$ cat src/rtl/post_led_shifter_pkg.sv
// post_led_shifter_pkg
//   Shared definitions for the serial LED chain drivers: FSM state encoding,
//   default chain/timing constants and a counter-width helper.
package post_led_shifter_pkg;

   typedef enum logic [2:0] {
      ST_IDLE        = 3'd0,
      ST_SHIFT_LO    = 3'd1,
      ST_SHIFT_HI    = 3'd2,
      ST_LATCH_SETUP = 3'd3,
      ST_LATCH       = 3'd4
   } state_t;

   localparam int unsigned DEF_CHAIN_BITS     = 8;
   localparam int unsigned DEF_CLK_DIV        = 4;
   localparam int unsigned DEF_REFRESH_CYCLES = 1000000;

   // Bits needed to hold 0..n-1, never less than one.
   function automatic int unsigned cnt_width(input int unsigned n);
      return (n > 1) ? $clog2(n) : 1;
   endfunction

endpackage

$ cat src/rtl/post_led_tick_div.sv
// post_led_tick_div
//   Reloading down-counter that flags the last cycle of each PERIOD-cycle
//   window. PERIOD = 0 disables the terminal-count flag entirely.
// Ports:
//   i_clk      clock
//   i_rst      synchronous active-high reset (counter at start of window)
//   i_restart  start a new window next cycle
//   o_tc       high in the last cycle of the current window
module post_led_tick_div
   import post_led_shifter_pkg::*;
#(
   parameter int unsigned PERIOD = DEF_CLK_DIV
) (
   input  logic i_clk,
   input  logic i_rst,
   input  logic i_restart,
   output logic o_tc
);

   localparam int unsigned LOAD = (PERIOD == 0) ? 0 : PERIOD - 1;
   localparam int unsigned W    = cnt_width(PERIOD);

   logic [W-1:0] r_cnt;

   // Remaining cycles in the window; reaching zero auto-reloads so the
   // counter free-runs between restarts.
   always_ff @(posedge i_clk) begin
      if (i_rst || i_restart || (r_cnt == '0)) begin
         r_cnt <= W'(LOAD);
      end else begin
         r_cnt <= r_cnt - 1'b1;
      end
   end

   assign o_tc = (PERIOD != 0) && (r_cnt == '0);

endmodule

$ cat src/rtl/post_led_shifter.sv
// post_led_shifter
//   Serializes the active-low LED byte into a 74HC595-style chain. A frame is
//   sent on pattern change, periodic refresh or forced request; the chain
//   output-enable stays off until the first frame has been latched.
// Ports:
//   i_sys_clk        system clock
//   i_sys_rst        synchronous active-high reset
//   i_led_n          LED pattern (active-low), CHAIN_BITS wide
//   i_force_refresh  one-cycle request for a frame
//   o_sr_clk         chain shift clock
//   o_sr_data        chain serial data, MSB first
//   o_sr_latch       chain storage latch strobe
//   o_sr_oe_n        chain output enable, active-low
//   o_busy           frame in progress
//   o_frame_done     one-cycle pulse at frame completion
//
// state       | meaning
// ST_IDLE     | waiting for a trigger
// ST_SHIFT_LO | sr_clk low, current bit presented on sr_data
// ST_SHIFT_HI | sr_clk high, chain samples the bit
// ST_LATCH_SETUP | clock and data low before the latch strobe
// ST_LATCH    | storage latch strobe high
module post_led_shifter
   import post_led_shifter_pkg::*;
#(
   parameter int unsigned CHAIN_BITS     = DEF_CHAIN_BITS,
   parameter int unsigned CLK_DIV        = DEF_CLK_DIV,
   parameter int unsigned REFRESH_CYCLES = DEF_REFRESH_CYCLES
) (
   input  logic                  i_sys_clk,
   input  logic                  i_sys_rst,
   input  logic [CHAIN_BITS-1:0] i_led_n,
   input  logic                  i_force_refresh,
   output logic                  o_sr_clk,
   output logic                  o_sr_data,
   output logic                  o_sr_latch,
   output logic                  o_sr_oe_n,
   output logic                  o_busy,
   output logic                  o_frame_done
);

   localparam int unsigned BW = cnt_width(CHAIN_BITS);

   state_t                r_state;
   state_t                w_state_next;
   logic [CHAIN_BITS-1:0] r_shift;
   logic [CHAIN_BITS-1:0] r_last_sent;
   logic                  r_pending;
   logic [BW-1:0]         r_bit_idx;
   logic                  r_sr_clk;
   logic                  r_sr_latch;
   logic                  r_sr_oe_n;
   logic                  r_busy;
   logic                  r_frame_done;

   logic w_phase_tc;
   logic w_refresh_tc;
   logic w_led_diff;
   logic w_trig;
   logic w_start;
   logic w_frame_end;

   // Phase timer is held loaded in IDLE so every frame state gets exactly
   // CLK_DIV cycles; it reloads itself at each state boundary.
   post_led_tick_div #(.PERIOD(CLK_DIV)) u_phase (
      .i_clk     (i_sys_clk),
      .i_rst     (i_sys_rst),
      .i_restart (r_state == ST_IDLE),
      .o_tc      (w_phase_tc)
   );

   post_led_tick_div #(.PERIOD(REFRESH_CYCLES)) u_refresh (
      .i_clk     (i_sys_clk),
      .i_rst     (i_sys_rst),
      .i_restart (w_start),
      .o_tc      (w_refresh_tc)
   );

   assign w_led_diff  = (i_led_n != r_last_sent);
   assign w_trig      = r_pending | i_force_refresh | w_led_diff | w_refresh_tc;
   assign w_start     = (r_state == ST_IDLE) && w_trig;
   assign w_frame_end = (r_state == ST_LATCH) && w_phase_tc;

   always_comb begin
      w_state_next = r_state;
      case (r_state)
         ST_IDLE:        if (w_trig)     w_state_next = ST_SHIFT_LO;
         ST_SHIFT_LO:    if (w_phase_tc) w_state_next = ST_SHIFT_HI;
         ST_SHIFT_HI:    if (w_phase_tc) w_state_next = (r_bit_idx == '0) ? ST_LATCH_SETUP : ST_SHIFT_LO;
         ST_LATCH_SETUP: if (w_phase_tc) w_state_next = ST_LATCH;
         ST_LATCH:       if (w_phase_tc) w_state_next = ST_IDLE;
         default:        w_state_next = ST_IDLE;
      endcase
   end

   always_ff @(posedge i_sys_clk) begin
      if (i_sys_rst) begin
         r_state      <= ST_IDLE;
         r_shift      <= '0;
         r_last_sent  <= '1;
         r_pending    <= 1'b1;
         r_bit_idx    <= '0;
         r_sr_clk     <= 1'b0;
         r_sr_latch   <= 1'b0;
         r_sr_oe_n    <= 1'b1;
         r_busy       <= 1'b0;
         r_frame_done <= 1'b0;
      end else begin
         r_state <= w_state_next;

         if (w_start) begin
            r_shift     <= i_led_n;
            r_last_sent <= i_led_n;
            r_pending   <= 1'b0;
            r_bit_idx   <= BW'(CHAIN_BITS - 1);
         end else if ((r_state != ST_IDLE) && (i_force_refresh || w_led_diff)) begin
            r_pending <= 1'b1;
         end

         // Shifting zeros in leaves sr_data low after the last bit, which is
         // what LATCH_SETUP and IDLE need.
         if ((r_state == ST_SHIFT_HI) && w_phase_tc) begin
            r_shift <= r_shift << 1;
            if (r_bit_idx != '0) begin
               r_bit_idx <= r_bit_idx - 1'b1;
            end
         end

         // Outputs are decoded from the next state so they line up with it.
         r_sr_clk     <= (w_state_next == ST_SHIFT_HI);
         r_sr_latch   <= (w_state_next == ST_LATCH);
         r_busy       <= (w_state_next != ST_IDLE);
         r_frame_done <= w_frame_end;
         if (w_frame_end) begin
            r_sr_oe_n <= 1'b0;
         end
      end
   end

   assign o_sr_clk     = r_sr_clk;
   assign o_sr_data    = r_shift[CHAIN_BITS-1];
   assign o_sr_latch   = r_sr_latch;
   assign o_sr_oe_n    = r_sr_oe_n;
   assign o_busy       = r_busy;
   assign o_frame_done = r_frame_done;

endmodule

$ cat config.mk
export PLATFORM = ihp-sg13g2
export DESIGN_NAME = post_led_shifter
export DESIGN_NICKNAME = d
export VERILOG_FILES = /design/src/rtl/post_led_shifter_pkg.sv /design/src/rtl/post_led_tick_div.sv /design/src/rtl/post_led_shifter.sv
export SDC_FILE = /design/constraint.sdc
export NUM_CORES = 1
export LEC_CHECK = 0
export BUFFER_PORTS_ARGS = -buffer_cell sg13g2_buf_4
export CAP_MARGIN = 25
export CORE_AREA = 35 35 152 155
export CTS_CLUSTER_DIAMETER = 40
export DETAILED_ROUTE_END_ITERATION = 12
export DIE_AREA = 0 0 187 190
export SYNTH_ARGS = -nofsm -noshare
export SYNTH_HDL_FRONTEND = slang
export SYNTH_SLANG_ARGS = --single-unit
$ cat constraint.sdc
create_clock -name i_sys_clk -period 1.19 [get_ports i_sys_clk]
set_input_delay 0.119 -clock i_sys_clk [delete_from_list [all_inputs] [get_ports i_sys_clk]]
set_output_delay 0.119 -clock i_sys_clk [all_outputs]
set_load 0.02 [all_outputs]
Word level (Yosys, flattened, before mapping)
Cells that the tools add are included.
- input port bits: 11
- register bits after elaboration: 50
- equality and inequality tests: 7
- add/sub/neg operators: 3
- bitwise gates (word level): 3
- reduce and logical (&&, ||, !) cells: 19
- multiplexer cells: 14
- operators by type and width (operator ; count):
    $mux W3 ; 8
    $logic_not A20 Y1 ; 1
    $sub A20 B1 Y20 const B ; 1
    $mux W8 ; 2
    $pmux W3 S5 ; 1
    $eq A3 B2 Y1 const B ; 3
    $reduce_bool A3 Y1 ; 3
    $ne A8 B8 Y1 ; 1
    $eq A3 B3 Y1 const B ; 2
    $logic_not A3 Y1 ; 2
    $logic_or A1 B1 Y1 ; 5
    $logic_and A1 B1 Y1 ; 4
    $reduce_bool A2 Y1 ; 2
    $eq A3 B1 Y1 const B ; 1
    $or A1 B1 Y1 ; 3
    $sub A3 B1 Y3 const B ; 1
    $logic_not A2 Y1 ; 1
    $mux W1 ; 2
    $mux W2 ; 1
    $reduce_or A2 Y1 ; 1
    $sub A2 B1 Y2 const B ; 1

Longest topological paths before layout
Gate-level depths: netlist of the first run.
- depth after elaboration: 7
- gate-level depth with buffers: 8
- depth with buffers taken out: 5

Cells and area by module
A second synthesis of the first run with hierarchy kept.
- cell total of the unflattened synthesis: 274
- area total of the unflattened synthesis: 4628.5 um2
- modules (own cells, without submodules) (module ; cells an instance ; area each (um2) ; instances):
    post_led_shifter ; 166 ; 2629.0 ; 1
    post_led_tick_div at u_refresh ; 100 ; 1850.7 ; 1
    post_led_tick_div at u_phase ; 8 ; 148.8 ; 1

Least setup slack after synthesis of the first run
OpenSTA, ideal clock, no wires.
- path kind: flip-flop to flip-flop
- start: reg u_refresh.r_cnt[5]
- end: reg r_last_sent[5]
- data arrival time: 1.030 ns
- path slack: 0.041 ns
- cell stages (with the launch flop): 8
- period minus slack after synthesis: 1.149 ns
- library setup time: 0.119 ns
- cell sequence: dfrbpq_1 nor4_2 and4_1 a22oi_1 buf_2 buf_4 a21o_1 a21o_1
- cells in the longest elaborated chain, start to end: 3
- RTL lines (element ; line ; RTL):
    start, declared ; post_led_tick_div.sv:23 ; logic [W-1:0] r_cnt;
    start signal, assigned ; post_led_tick_div.sv:29 ; r_cnt <= W'(LOAD);
    start signal, assigned ; post_led_tick_div.sv:31 ; r_cnt <= r_cnt - 1'b1;
    $logic_not A20 Y1 ; post_led_tick_div.sv:35 ; assign o_tc = (PERIOD != 0) && (r_cnt == '0);
    $or A1 B1 Y1 ; post_led_shifter.sv:80 ; assign w_trig = r_pending | i_force_refresh | w_led_diff | w_refresh_tc;
    $logic_and A1 B1 Y1 ; post_led_shifter.sv:81 ; assign w_start = (r_state == ST_IDLE) && w_trig;
    end signal, assigned ; post_led_shifter.sv:113 ; r_last_sent <= i_led_n;
    end, declared ; post_led_shifter.sv:47 ; logic [CHAIN_BITS-1:0] r_last_sent;
No other way between the ends.
A chain may end at the register's enable or synchronous reset.

Worst setup path after layout of the first run
- start: reg r_last_sent[0]
- end: reg r_busy, in the netlist o_busy
- cells in the longest elaborated chain, start to end: 6
- RTL lines (element ; line ; RTL):
    $ne A8 B8 Y1 ; post_led_shifter.sv:79 ; assign w_led_diff = (i_led_n != r_last_sent);
    $or A1 B1 Y1 (2 in series) ; post_led_shifter.sv:80 ;
    $mux W3 ; post_led_shifter.sv:87 ; ST_IDLE: if (w_trig) w_state_next = ST_SHIFT_LO;
    $pmux W3 S5 ; post_led_shifter.sv:86 ; case (r_state)
    $reduce_bool A3 Y1 ; post_led_shifter.sv:132 ; r_busy <= (w_state_next != ST_IDLE);
    end signal, assigned ; post_led_shifter.sv:132 ;
    end, declared ; post_led_shifter.sv:53 ; logic r_busy;
No other way between the ends.

==> metrics.md, run 1 <==
| Metric | Value |
|---|---|
| Number of diodes added for antenna fixing | 0 |
| Amount of wire on Metal3 after detailed routing | 3.35 mm |
| Wire length of the first global-routing pass | roughly 14 mm |
| Crit-path max FO | 4 |
| Most common library cell in the layout ignoring fill and taps | buf_1 |
| Number of buffers created by CTS | 9 |
| Max-fanout violation count | 0 |
| Tightest slew margin relative to the limit | roughly 90% |
| Worst reg2reg endpoint | o_busy$_SDFF_PP0_ |
| Core region area | ~14,000 µm² |
| DIE WIDTH | 187 µm |
| Min-Delay Path Depth | 3 |
| Layout Nets | between 400 and 500 |
| First-pass detailed-route iteration total | 4 |
| Count of placed standard cells in the final layout, fillers left out | approximately 400 |
| Switching fraction of total power | 17.4% |
| # H-tree levels | 3 |
| Layout area overhead | 30.7% |
| Share of cell area taken by muxes after synthesis | 0% |
| Sequential fraction of the synthesis area | between 50 and 60% |
| Data required time of the worst path | 1.31 ns |
| Worst slack, placed | -0.137 ns |
| Highest metal layer with signal wires | Metal4 |
| Result of the run | finished with violations |
| Clock latency at the later pin of the worst-skew pair | 0.24 ns |
| Clock-pin slew of the registers on the worst-case setup and hold paths | 0.05 ns |
| Most frequent cells in the layout | 62 x buf_1, 49 x tiehi, 41 x dfrbpq_1 |
| Count of different cell masters after synthesis | 29 |
| Clock Root Buffer | buf_4 |
| Number of buffers between clock root and the deepest sink | 2 |
| Crit end category | register |
| Setup repair after global routing missed its margin | true |
| Max-slew violations | 0 |
| Fraction of power consumed by the clock network | a little over a fifth |
| Max-Cap Viols | 0 |
| Power density of the placed cells | roughly 530 nW/µm² |
| Worst Max-Slew Pin Slew | around 0.24 ns |
| Simple-gate area share of the yosys netlist | 24.1% |
| DP Wirelength | 6.56 mm |
| IO Port Bufs | 16 |
| Leakage power | around 500 nW |
| Count of synthesis-stage warnings from yosys | 1 |
| Switch Pwr | 0.558 mW |
| Initial standard-cell utilization of the core | approximately a third |
| Total routed wirelength | approximately 8.4 mm |
| Reg2Reg Setup Slack | -0.06 ns |
| Total congestion overflow | 0 |
| Combined area of all synthesized cells | roughly 4600 µm² |
| Vias/cell | between 5 and 6 |
| Die height | between 150 and 200 µm |
| Share of cells above drive strength 1 | 18.0% |
| Class of the most critical hold timing path | input port to register |
| Number of clock sinks seen by CTS | 49 |
| Gate Count Post-Synth | around 260 |
| Combinational family with the most area after synthesis | simple AND/OR/NAND/NOR gates |
| Number of buffers added to fix hold violations after cts | 0 |
| Worst hold path startpoint | i_sys_rst |
| Startpoint-to-endpoint class of the critical path | register to register |
| Startpoint of the worst-slack reg-to-reg timing path | r_last_sent[0]$_SDFFE_PP1P_ |
| Worst hold endpoint | o_sr_oe_n$_SDFFE_PP1P_ |
| Number of hold-slack violations in the final timing report | 0 |
| DRC errors left | 0 |
| Worst R2R Path Depth | 7 |
| Compound-Gate Fraction of Synth Area | between 10 and 15% |
| Weighted congestion at the end of routability-driven global placement | roughly 0.47 |
| Detailed-routing wirelength on Metal2 | between 4 and 5 mm |
| Number of well taps | 0 |
| Via count of the first global-routing pass | 2,304 |
| Endpoints failing setup | 27 |
| TritonCTS clock tree | done |
| Startpoint class of the critical path | register |
| Clock skew | around 0.0055 ns |
| Combined global-route utilization of all metal layers | approximately 3.3% |
| Part of the total power dissipated in combinational logic | under 10% |
| Std-Cell Rows | 31 |
| Cells after DPL | approximately 380 |
| Flops & latches, synth | 49 |
| Antenna violations before repair | 0 |
| Mean Syn Cell Area | around 18 µm² |
| Fmax | 799 MHz |
| Sequential cell fraction of total power | roughly 70% |
| Top Ports | 17 |
| Average wire length per cell after detail routing | 20.7 µm |
| Worst Hold Margin | between 0.07 and 0.08 ns |
| Final min period | around 1.3 ns |
| Detailed router's first-iteration violation count | 97 |
| Overall die area | around 36,000 µm² |
| Largest net degree at the start of global routing | 9 |
| Final clock period utilization by the worst path | 105% |
| Vias after detailed routing | 2,198 |
| Overall Power | 3.22 mW |
| Arrival time of the worst setup path | about 1.4 ns |
| Pint | roughly 2.7 mW |
| Violated checks | setup timing |
| Routed wl Metal4 | approximately 73 µm |
| Detail Route Antenna Nets | 0 |
| Leading register cell type out of synthesis | dfrbpq_1 |
| Highest ir drop seen on vdd | ~0.0036 V |
| Minimum setup slack in the final design | -0.0615 ns |
| Area share of xor/xnor cells in the synthesized design | approximately 5.3% |
-- state kept, by name, summed over array words and instances (netlist names) --
| register | cells |
|---|---|
| u_refresh.r_cnt | 20 |
| o_busy | 1 |
| r_shift | 8 |
| o_sr_oe_n | 1 |
| o_frame_done | 1 |
| r_bit_idx | 3 |
| o_sr_clk | 1 |
| r_state | 3 |
| r_pending | 1 |
| u_phase.r_cnt | 2 |
| r_last_sent | 8 |
-- power by group through the flow --
stage / Sequential (mW) / Combinational [mW] / Clock, mW
floorplan: 2.25 / 0.175 / 0
global placement: 2.25 / 0.281 / 0
detailed placement: 2.25 / 0.286 / 0
CTS: 2.23 / 0.303 / 0.713
global route: 2.23 / 0.345 / 0.779
finish: 2.23 / 0.310 / 0.677
-- how the worst max path moves through the flow --
stage,from,end,slack [ns],depth (start not counted)
finish,r_last_sent[0]$_SDFFE_PP1P_,o_busy$_SDFF_PP0_,-0.06,7
detailed placement,r_last_sent[3]$_SDFFE_PP1P_,o_sr_clk$_SDFF_PP0_,-0.14,6
global route,r_last_sent[5]$_SDFFE_PP1P_,u_refresh.r_cnt[2]$_SDFF_PP1_,-0.20,6
global placement,r_last_sent[3]$_SDFFE_PP1P_,u_refresh.r_cnt[2]$_SDFF_PP1_,-0.09,6
floorplan,u_refresh.r_cnt[5]$_SDFF_PP1_,r_last_sent[5]$_SDFFE_PP1P_,0.04,7
CTS,r_last_sent[5]$_SDFFE_PP1P_,u_refresh.r_cnt[2]$_SDFF_PP1_,-0.07,6
-- stage by stage --
stage	utilization, %	TNS (ns)	instance area [µm²]
3_5_place_dp	41.6	-2.69	5680
2_1_floorplan	-	0	4990
4_1_cts	43.8	-1.21	5990
3_3_place_gp	41.6	-1.51	5680
6_report	44.4	-0.922	6060
5_1_grt	44.4	-4.69	6060
-- kinds of logic (layout without fill, tap and decap cells) --
family	after synthesis	after routing
buffers and inverters	22	122
other	1	49
AND/OR/NAND/NOR	107	107
XOR/XNOR	17	17
AO/OA/AOI/OAI	61	61
flip-flops	49	49
-- critical path, stage by stage (launching register included) --
cell and delay (ns):
dfrbpq_1 0.20, xor2_1 0.11, or3_1 0.15, or3_1 0.19
buf_2 0.11, a221oi_1 0.20, buf_1 0.12, o21ai_1 0.06
-- layout make-up --
class,count,area (µm²)
clock inverter,7,38.1
inverter,5,27.2
timing repair buffer,101,1010
fill,857,7610
tie,49,356
multi-input combinational,185,2090
clock buffer,9,131
sequential,49,2410
-- what timing repair did --
action | 4_1_cts | 5_1_grt
gates resized for setup | 19 | 10
endpoints found under the setup margin | 39 | 41
cloned | 0 | 0
setup buffers | 8 | 7
pin swaps | 43 | 25
-- cell usage after synthesis (all sizes together) (2+ instances only) --
cell,count,area [µm²]
nor3,6,61.7
xnor2,12,174
o21ai,14,127
nand3b,12,152
inv,5,27.2
a21o,19,241
buf,17,156
or4,2,29.0
nor4,9,174
xor2,5,72.6
nand2b,4,36.3
nand3,10,90.7
a21oi,16,145
or3,4,50.8
nand2,11,79.8
nand4,10,109
and2,18,163
dfrbpq,49,2400
nor2b,2,18.1
or2,4,36.3
nor2,14,102
a221oi,11,160
-- layer usage --
layer / up-vias / track usage [%]
Metal1: 1208 / -
Metal5: - / 0
Metal4: 0 / 0
Metal3: 28 / 5.01
Metal2: 962 / 8.62
Power figures use the tool's default switching activity.
==> inputs of run 2 (changes only) <==
--- a/config.mk
+++ b/config.mk
@@ -7,10 +7,11 @@
 export LEC_CHECK = 0
 export BUFFER_PORTS_ARGS = -buffer_cell sg13g2_buf_4
 export CAP_MARGIN = 25
-export CORE_AREA = 35 35 152 155
+export CORE_AREA = 35 35 129 132
 export CTS_CLUSTER_DIAMETER = 40
 export DETAILED_ROUTE_END_ITERATION = 12
-export DIE_AREA = 0 0 187 190
+export DIE_AREA = 0 0 164 167
+export PLACE_DENSITY = 0.77
 export SYNTH_ARGS = -nofsm -noshare
 export SYNTH_HDL_FRONTEND = slang
 export SYNTH_SLANG_ARGS = --single-unit
==> metrics.md, run 2 (synthesis results as in run 1) <==
| Metric | Value |
|---|---|
| Vias after detailed routing | 2,177 (-0.96%) |
| DRC errors left | 0 (unchanged) |
| Detailed router's first-iteration violation count | 195 (+100%) |
| Average wire length per cell after detail routing | 21.0 µm (+1.5%) |
| Max-fanout violation count | 0 (unchanged) |
| Reg2Reg Setup Slack | -0.10 ns (-0.04 ns) |
| Max-Cap Viols | 0 (unchanged) |
| Largest net degree at the start of global routing | 9 (unchanged) |
| TritonCTS clock tree | done |
| Top Ports | 17 (unchanged) |
| Fillcell total | 398 (-54%) |
| Total routed wirelength | 8.41 mm (+0.54%) |
| Initial standard-cell utilization of the core | 54.6% (+21 points) |
| Combined global-route utilization of all metal layers | 4.18% (+0.86 points) |
| Switching fraction of total power | 17.3% (-0.084 points) |
| Amount of wire on Metal3 after detailed routing | 3.07 mm (-8.6%) |
| Final clock period utilization by the worst path | 109% (+3.6 points) |
| Max FFs per register | 20 (unchanged) |
| Worst reg2reg endpoint | r_last_sent[3]$_SDFFE_PP1P_ |
| Fraction of power consumed by the clock network | 21.0% (about the same) |
| Highest metal layer with signal wires | Metal4 |
| Clock skew | 0.00330 ns (-0.00220 ns) |
| Number of buffers between clock root and the deepest sink | 2 (unchanged) |
| Count of placed standard cells in the final layout, fillers left out | 401 (-0.99%) |
| Detail Route Antenna Nets | 0 (unchanged) |
| Pint | 2.65 mW (-0.38%) |
| Number of well taps | 0 (unchanged) |
| First-pass detailed-route iteration total | 4 (unchanged) |
| Number of diodes added for antenna fixing | 0 (unchanged) |
| Overall die area | 27,400 µm² (-23%) |
| DIE WIDTH | 164 µm (-12%) |
| Part of the total power dissipated in combinational logic | 9.3% (-0.3 points) |
| Die height | 167 µm (-12%) |
| Non-Filler Cell Area, Final | 6050 µm² (-0.18%) |
| Most common library cell in the layout ignoring fill and taps | buf_1 |
| Data required time of the worst path | 1.31 ns (about the same) |
| Most frequent cells in the layout | 53 x buf_1, 49 x tiehi, 36 x dfrbpq_1 |
| Violated checks | setup timing |
| Startpoint of the worst-slack reg-to-reg timing path | r_last_sent[1]$_SDFFE_PP1P_ |
| Clock Root Buffer | buf_4 |
| Via count of the first global-routing pass | 2,182 (-5.3%) |
| Final min period | 1.29 ns (+0.0433 ns) |
| Leakage power | 187 nW (-63%) |
| DP Wirelength | 6.40 mm (-2.4%) |
| Number of buffers added to fix hold violations after cts | 0 (unchanged) |
| Share of cells above drive strength 1 | 21.9% (+3.9 points) |
| Number of buffers created by CTS | 9 (unchanged) |
| Startpoint class of the critical path | register |
| Largest reg by FF count | u_refresh.r_cnt |
| Cells after DPL | 370 (-1.3%) |
| # H-tree levels | 3 (unchanged) |
| Clock latency at the later pin of the worst-skew pair | 0.23 ns (about the same) |
| Arrival time of the worst setup path | 1.41 ns (+0.04 ns) |
| Number of clock sinks seen by CTS | 49 (unchanged) |
| Crit-path max FO | 7 (+3) |
| Worst hold path startpoint | i_sys_rst |
| Highest ir drop seen on vdd | 0.00803 V (+120%) |
| Max-slew violations | 0 (unchanged) |
| Leading registers by flop count | u_refresh.r_cnt (20), r_last_sent (8), r_shift (8) |
| Worst slack, placed | -0.0822 ns (+0.0544 ns) |
| Wire length of the first global-routing pass | 13.4 mm (-2.4%) |
| Setup repair after global routing missed its margin | true |
| Worst R2R Path Depth | 8 (+1) |
| Min-Delay Path Depth | 2 (-1) |
| Number of hold-slack violations in the final timing report | 0 (unchanged) |
| Antenna violations before repair | 0 (unchanged) |
| Layout Nets | 407 (-0.97%) |
| Core region area | 8490 µm² (-38%) |
| Layout area overhead | 30.4% |
| Total congestion overflow | 0 (unchanged) |
| Clock-pin slew of the registers on the worst-case setup and hold paths | 0.05 ns (about the same) |
| Crit end category | register |
| Detailed-routing wirelength on Metal2 | 5.12 mm (+3.7%) |
| Power density of the placed cells | 529 nW/µm² (-0.31%) |
| Routed wl Metal4 | 222 µm (+200%) |
| Tightest slew margin relative to the limit | 90.5% (about the same) |
| IO Port Bufs | 16 (unchanged) |
| Switch Pwr | 0.553 mW (-0.97%) |
| Worst Max-Slew Pin Slew | 0.239 ns (+0.00141 ns) |
| Vias/cell | 5.43 (about the same) |
| Endpoints failing setup | 28 (+3.7%) |
| Area after DPL | 5650 µm² (-0.48%) |
| Minimum setup slack in the final design | -0.105 ns (-0.0433 ns) |
| Fmax | 772 MHz (-3.3%) |
| Weighted congestion at the end of routability-driven global placement | 0.461 (-1.3%) |
| Sequential cell fraction of total power | 69.7% (+0.4 points) |
| Startpoint-to-endpoint class of the critical path | register to register |
| Worst hold endpoint | u_refresh.r_cnt[14]$_SDFF_PP1_ |
| Std-Cell Rows | 24 (-23%) |
| Result of the run | finished with violations |
| Class of the most critical hold timing path | input port to register |
run 2: cell count changes in the layout (fill, tap and decap cells not counted), sizes merged:
cell / before / now
buf: 110 / 106
run 2: critical path, cell delays in order (launching register included):
cell and delay (ns):
dfrbpq_2 0.20, xnor2_1 0.09, nand3_1 0.12, buf_1 0.10, a22oi_1 0.17, buf_2 0.16
buf_2 0.09, nand3b_1 0.11, a21o_1 0.13
run 2: power groups by stage:
stage / Sequential (mW) / Combinational [mW] / Clock, mW
finish: 2.23 / 0.299 / 0.671
global route: 2.23 / 0.326 / 0.761
CTS: 2.23 / 0.284 / 0.697
detailed placement: 2.25 / 0.272 / 0
global placement: 2.25 / 0.265 / 0
floorplan: 2.25 / 0.175 / 0
run 2: what timing repair did:
| item | CTS | global route |
|---|---|---|
| pin swaps | 27 | 22 |
| setup buffers | 10 | 7 |
| setup endpoints to repair | 35 | 42 |
| gates resized for setup | 14 | 26 |
| hold endpoints to repair | 0 | 0 |
run 2: how the worst max path moves through the flow:
stage	startpoint	end	slack (ns)	cells past startpoint
2_1_floorplan	u_refresh.r_cnt[5]$_SDFF_PP1_	r_last_sent[5]$_SDFFE_PP1P_	0.04	7
3_3_place_gp	r_last_sent[2]$_SDFFE_PP1P_	r_shift[2]$_SDFFE_PP0P_	-0.07	7
3_5_place_dp	r_last_sent[2]$_SDFFE_PP1P_	r_shift[6]$_SDFFE_PP0P_	-0.08	7
4_1_cts	u_refresh.r_cnt[1]$_SDFF_PP1_	r_last_sent[3]$_SDFFE_PP1P_	-0.05	7
5_1_grt	r_last_sent[2]$_SDFFE_PP1P_	r_last_sent[3]$_SDFFE_PP1P_	-0.16	8
6_report	r_last_sent[1]$_SDFFE_PP1P_	r_last_sent[3]$_SDFFE_PP1P_	-0.10	8
run 2: per-layer routing:
layer	global-route usage [%]	vias up
Metal1	-	1199
Metal2	11.6	940
Metal3	5.69	38
Metal4	0	0
Metal5	0	-
run 2: cell type report:
type | instances | area [µm²] | share of cell area, %
Clock buffer | 9 | 131 | 2.16
Clock inverter | 7 | 38.1 | 0.630
Inverter | 5 | 27.2 | 0.450
Multi-Input combinational cell | 185 | 2110 | 34.8
Sequential cell | 49 | 2420 | 40.1
Tie cell | 49 | 356 | 5.88
Timing Repair Buffer | 97 | 969 | 16.0
run 2: stage by stage:
stage	setup TNS [ns]	utilization (%)	hold WS, ns	power (mW)
final	-1.12	71.3	0.101	3.20
after global routing	-3.74	71.3	0.0867	3.32
after CTS	-0.662	69.8	0.101	3.21
after detailed placement	-1.51	66.6	0.287	2.52
after global placement	-1.00	66.6	0.286	2.52
after floorplan	0	-	0.181	2.42
==> inputs of run 3 (changes only) <==
--- a/config.mk
+++ b/config.mk
@@ -8,10 +8,11 @@
 export BUFFER_PORTS_ARGS = -buffer_cell sg13g2_buf_4
 export CAP_MARGIN = 25
 export CORE_AREA = 35 35 129 132
-export CTS_CLUSTER_DIAMETER = 40
+export CTS_CLUSTER_DIAMETER = 120
 export DETAILED_ROUTE_END_ITERATION = 12
 export DIE_AREA = 0 0 164 167
-export PLACE_DENSITY = 0.77
+export PLACE_DENSITY = 0.76
 export SYNTH_ARGS = -nofsm -noshare
 export SYNTH_HDL_FRONTEND = slang
+export SYNTH_HIERARCHICAL = 1
 export SYNTH_SLANG_ARGS = --single-unit
==> metrics.md, run 3 <==
| Metric | Value |
|---|---|
| Number of hold-slack violations in the final timing report | 0 (unchanged) |
| TritonCTS clock tree | done |
| Flops & latches, synth | 49 (unchanged) |
| Fraction of power consumed by the clock network | 21.2% (+0.2 points) |
| Antenna violations before repair | 0 (unchanged) |
| Number of well taps | 0 (unchanged) |
| Sequential cell fraction of total power | 70.6% (+0.9 points) |
| Number of buffers between clock root and the deepest sink | 2 (unchanged) |
| IO Port Bufs | 16 (unchanged) |
| Startpoint-to-endpoint class of the critical path | register to register |
| Max-fanout violation count | 0 (unchanged) |
| Detail Route Antenna Nets | 0 (unchanged) |
| Crit end category | register |
| Minimum setup slack in the final design | -0.188 ns (-0.0829 ns) |
| Combined global-route utilization of all metal layers | 4.17% (-0.014 points) |
| Share of cells above drive strength 1 | 15.7% (-6.3 points) |
| Number of buffers added to fix hold violations after cts | 0 (unchanged) |
| Clock latency at the later pin of the worst-skew pair | 0.24 ns (about the same) |
| Min-Delay Path Depth | 4 (+2) |
| Max-Cap Viols | 0 (unchanged) |
| Violated checks | setup timing |
| Combined area of all synthesized cells | 4630 µm² (-0.23%) |
| Count of different cell masters after synthesis | 38 (+31%) |
| Leading register cell type out of synthesis | dfrbpq_1 |
| Top delay family on crit path | simple AND/OR/NAND/NOR gates |
| Detailed router's first-iteration violation count | 190 (-2.6%) |
| Result of the run | finished with violations |
| Worst slack, placed | -0.203 ns (-0.121 ns) |
| Library cell with the highest instance count after synthesis | dfrbpq_1 |
| Largest net degree at the start of global routing | 9 (unchanged) |
| Area of the multi-input gates | 2040 µm² (-3.2%) |
| Total routed wirelength | 8.17 mm (-2.8%) |
| Fillcell total | 412 (+3.5%) |
| Worst Max-Slew Pin Slew | 0.248 ns (+0.00929 ns) |
| Power density of the placed cells | 533 nW/µm² (+0.78%) |
| Cells after DPL | 397 (+7.3%) |
| Mean Syn Cell Area | 16.9 µm² (-6.4%) |
| Worst Hold Margin | 0.128 ns (+0.0272 ns) |
| Clock Root Buffer | buf_4 |
| Setup tns final | -5.36 ns (-4.24 ns) |
| Reg2Reg Setup Slack | -0.19 ns (-0.08 ns) |
| Top Ports | 17 (unchanged) |
| Startpoint class of the critical path | register |
| Count of synthesis-stage warnings from yosys | 5 (+4) |
| Layout Nets | 427 (+4.9%) |
| First-pass detailed-route iteration total | 4 (unchanged) |
| Count of placed standard cells in the final layout, fillers left out | 421 (+5.0%) |
| Average wire length per cell after detail routing | 19.4 µm (-7.4%) |
| Worst hold path startpoint | i_led_n[3] |
| Critical path's largest stage delay | 0.25 ns (+0.05 ns) |
| Most common library cell in the layout ignoring fill and taps | buf_1 |
| Worst hold endpoint | r_last_sent[3]$_SDFFE_PP1P_ |
| Top cell type by total area after synthesis | dfrbpq_1 |
| Flip-flop and latch area | 2410 µm² (-0.67%) |
| Leading post-synthesis cells by cell area | dfrbpq_1 52%, o21ai_1 6.7%, nand2_1 4.9% |
| Endpoints failing setup | 40 (+43%) |
| Class of the most critical hold timing path | input port to register |
| Core region area | 8490 µm² (unchanged) |
| Initial standard-cell utilization of the core | 54.5% (-0.13 points) |
| Area after DPL | 5660 µm² (about the same) |
| Crit-path max FO | 8 (+1) |
| Top cell by count, worst path | inv_1 |
| Synth top area share | 51.9% (+0.12 points) |
| Startpoint of the worst-slack reg-to-reg timing path | u_refresh/r_cnt[5]$_SDFF_PP1_ |
| Switching fraction of total power | 17.2% (-0.073 points) |
| Fmax | 726 MHz (-6.0%) |
| Pint | 2.62 mW (-0.94%) |
| Final min period | 1.38 ns (+0.0829 ns) |
| DP Wirelength | 6.33 mm (-1.1%) |
| Non-Filler Cell Area, Final | 5940 µm² (-1.8%) |
| Vias after detailed routing | 2,304 (+5.8%) |
| Slowest stage cell, crit path | or4_2 |
| Overall Power | 3.17 mW (-1.0%) |
| Arrival time of the worst setup path | 1.50 ns (+0.09 ns) |
| # H-tree levels | 3 (unchanged) |
| Number of buffers created by CTS | 9 (unchanged) |
| Leading registers by flop count | u_refresh/r_cnt (20), r_last_sent (8), r_shift (8) |
| Most frequent cells in the layout | 70 x buf_1, 49 x tiehi, 45 x dfrbpq_1 |
| Max-slew violations | 0 (unchanged) |
| Sum of buffers and inverters on the critical path | 3 (unchanged) |
| Part of the total power dissipated in combinational logic | 8.1% (-1.2 points) |
| Sequential fraction of the synthesis area | 51.9% (+0.12 points) |
| Number of clock sinks seen by CTS | 49 (unchanged) |
| DIE WIDTH | 164 µm (unchanged) |
| Worst R2R Path Depth | 11 (+3) |
| Cells along the critical path | or4_2, nor4_2, nand2_1, inv_1, inv_1, nand4_1, nand2_2, inv_4, or2_1, a21o_2, a21oi_2 |
| DRC errors left | 0 (unchanged) |
| Final clock period utilization by the worst path | 116% (+7.0 points) |
| Worst reg2reg endpoint | u_refresh/r_cnt[11]$_SDFF_PP0_ |
| Clock skew | 0.00522 ns (+0.00192 ns) |
| Vias/cell | 5.47 (+0.81%) |
| Std-Cell Rows | 24 (unchanged) |
| Clock-pin slew of the registers on the worst-case setup and hold paths | 0.05 ns (about the same) |
| Largest reg by FF count | u_refresh/r_cnt |
| Layout area overhead | 28.4% |
| Highest ir drop seen on vdd | 0.00374 V (-53%) |
| Leakage power | 193 nW (+3.1%) |
| Data required time of the worst path | 1.31 ns (about the same) |
| Die height | 167 µm (unchanged) |
| Setup repair after global routing missed its margin | true |
| Wire length of the first global-routing pass | 13.3 mm (-0.86%) |
| Max FFs per register | 20 (unchanged) |
| Leading cell types by count after synthesis | 49 x dfrbpq_1, 34 x o21ai_1, 31 x nand2_1, 21 x nand3_1, 16 x nor2_1 |
| Switch Pwr | 0.545 mW (-1.4%) |
| Via count of the first global-routing pass | 2,313 (+6.0%) |
| Weighted congestion at the end of routability-driven global placement | 0.487 (+5.6%) |
| Tightest slew margin relative to the limit | 90.1% (-0.37 points) |
| Total congestion overflow | 0 (unchanged) |
| Gate Count Post-Synth | 274 (+6.6%) |
| Overall die area | 27,400 µm² (unchanged) |
| Post-Route Utilization | 70.0% (-1.3 points) |
| Number of diodes added for antenna fixing | 0 (unchanged) |
run 3: power by group through the flow:
stage          Sequential (mW)  Clock (mW)  Combinational, mW
2_1_floorplan             2.26           0              0.144
3_3_place_gp              2.26           0              0.238
3_5_place_dp              2.26           0              0.240
4_1_cts                   2.23       0.697              0.246
5_1_grt                   2.24       0.757              0.287
6_report                  2.24       0.672              0.258
run 3: logic make-up after synthesis:
group	Yosys count	share of synthesized area, %
xor gates and xnor gates	14	4.39
DFF	49	51.9
other	3	0.470
buffers and inverters	22	4.12
and+or+nand+nor	119	24.1
AOI/OAI and AO/OA	67	15.1
run 3: worst min-delay path, cell delays in order:
cell	delay [ns]
buf_4	0.06
buf_1	0.07
nand3_1	0.04
o21ai_1	0.04
run 3: repair_timing:
item | in CTS | in global routing
setup endpoints to repair | 40 | 40
setup buffers | 6 | 5
pin swaps | 9 | 5
gates resized for setup | 4 | 9
hold endpoints to repair | 0 | 0
run 3: how the worst max path moves through the flow:
stage / start / to / slack, ns / cells after the start
global route: u_refresh/r_cnt[8]$_SDFF_PP0_ / u_refresh/r_cnt[10]$_SDFF_PP0_ / -0.29 / 11
detailed placement: u_refresh/r_cnt[8]$_SDFF_PP0_ / r_shift[0]$_SDFFE_PP0P_ / -0.20 / 10
CTS: u_refresh/r_cnt[2]$_SDFF_PP1_ / u_refresh/r_cnt[11]$_SDFF_PP0_ / -0.18 / 11
finish: u_refresh/r_cnt[5]$_SDFF_PP1_ / u_refresh/r_cnt[11]$_SDFF_PP0_ / -0.19 / 11
floorplan: u_refresh/r_cnt[5]$_SDFF_PP1_ / u_refresh/r_cnt[6]$_SDFF_PP0_ / -0.28 / 12
global placement: u_refresh/r_cnt[5]$_SDFF_PP1_ / r_shift[0]$_SDFFE_PP0P_ / -0.13 / 10
run 3: cell type report:
| cell class | instances | area share, % |
|---|---|---|
| clock inverter | 7 | 0.641 |
| tie | 49 | 5.98 |
| multi-input combinational | 200 | 34.3 |
| clock buffer | 9 | 2.20 |
| sequential | 49 | 40.5 |
| timing repair buffer | 97 | 15.3 |
| inverter | 10 | 1.04 |
run 3: metal layers:
layer	GRT usage, %	wire (µm)	vias to the layer above
Metal5	0	0	-
Metal4	0.0477	430	0
Metal3	6.53	3510	65
Metal2	10.5	4230	1010
Metal1	-	-	1229
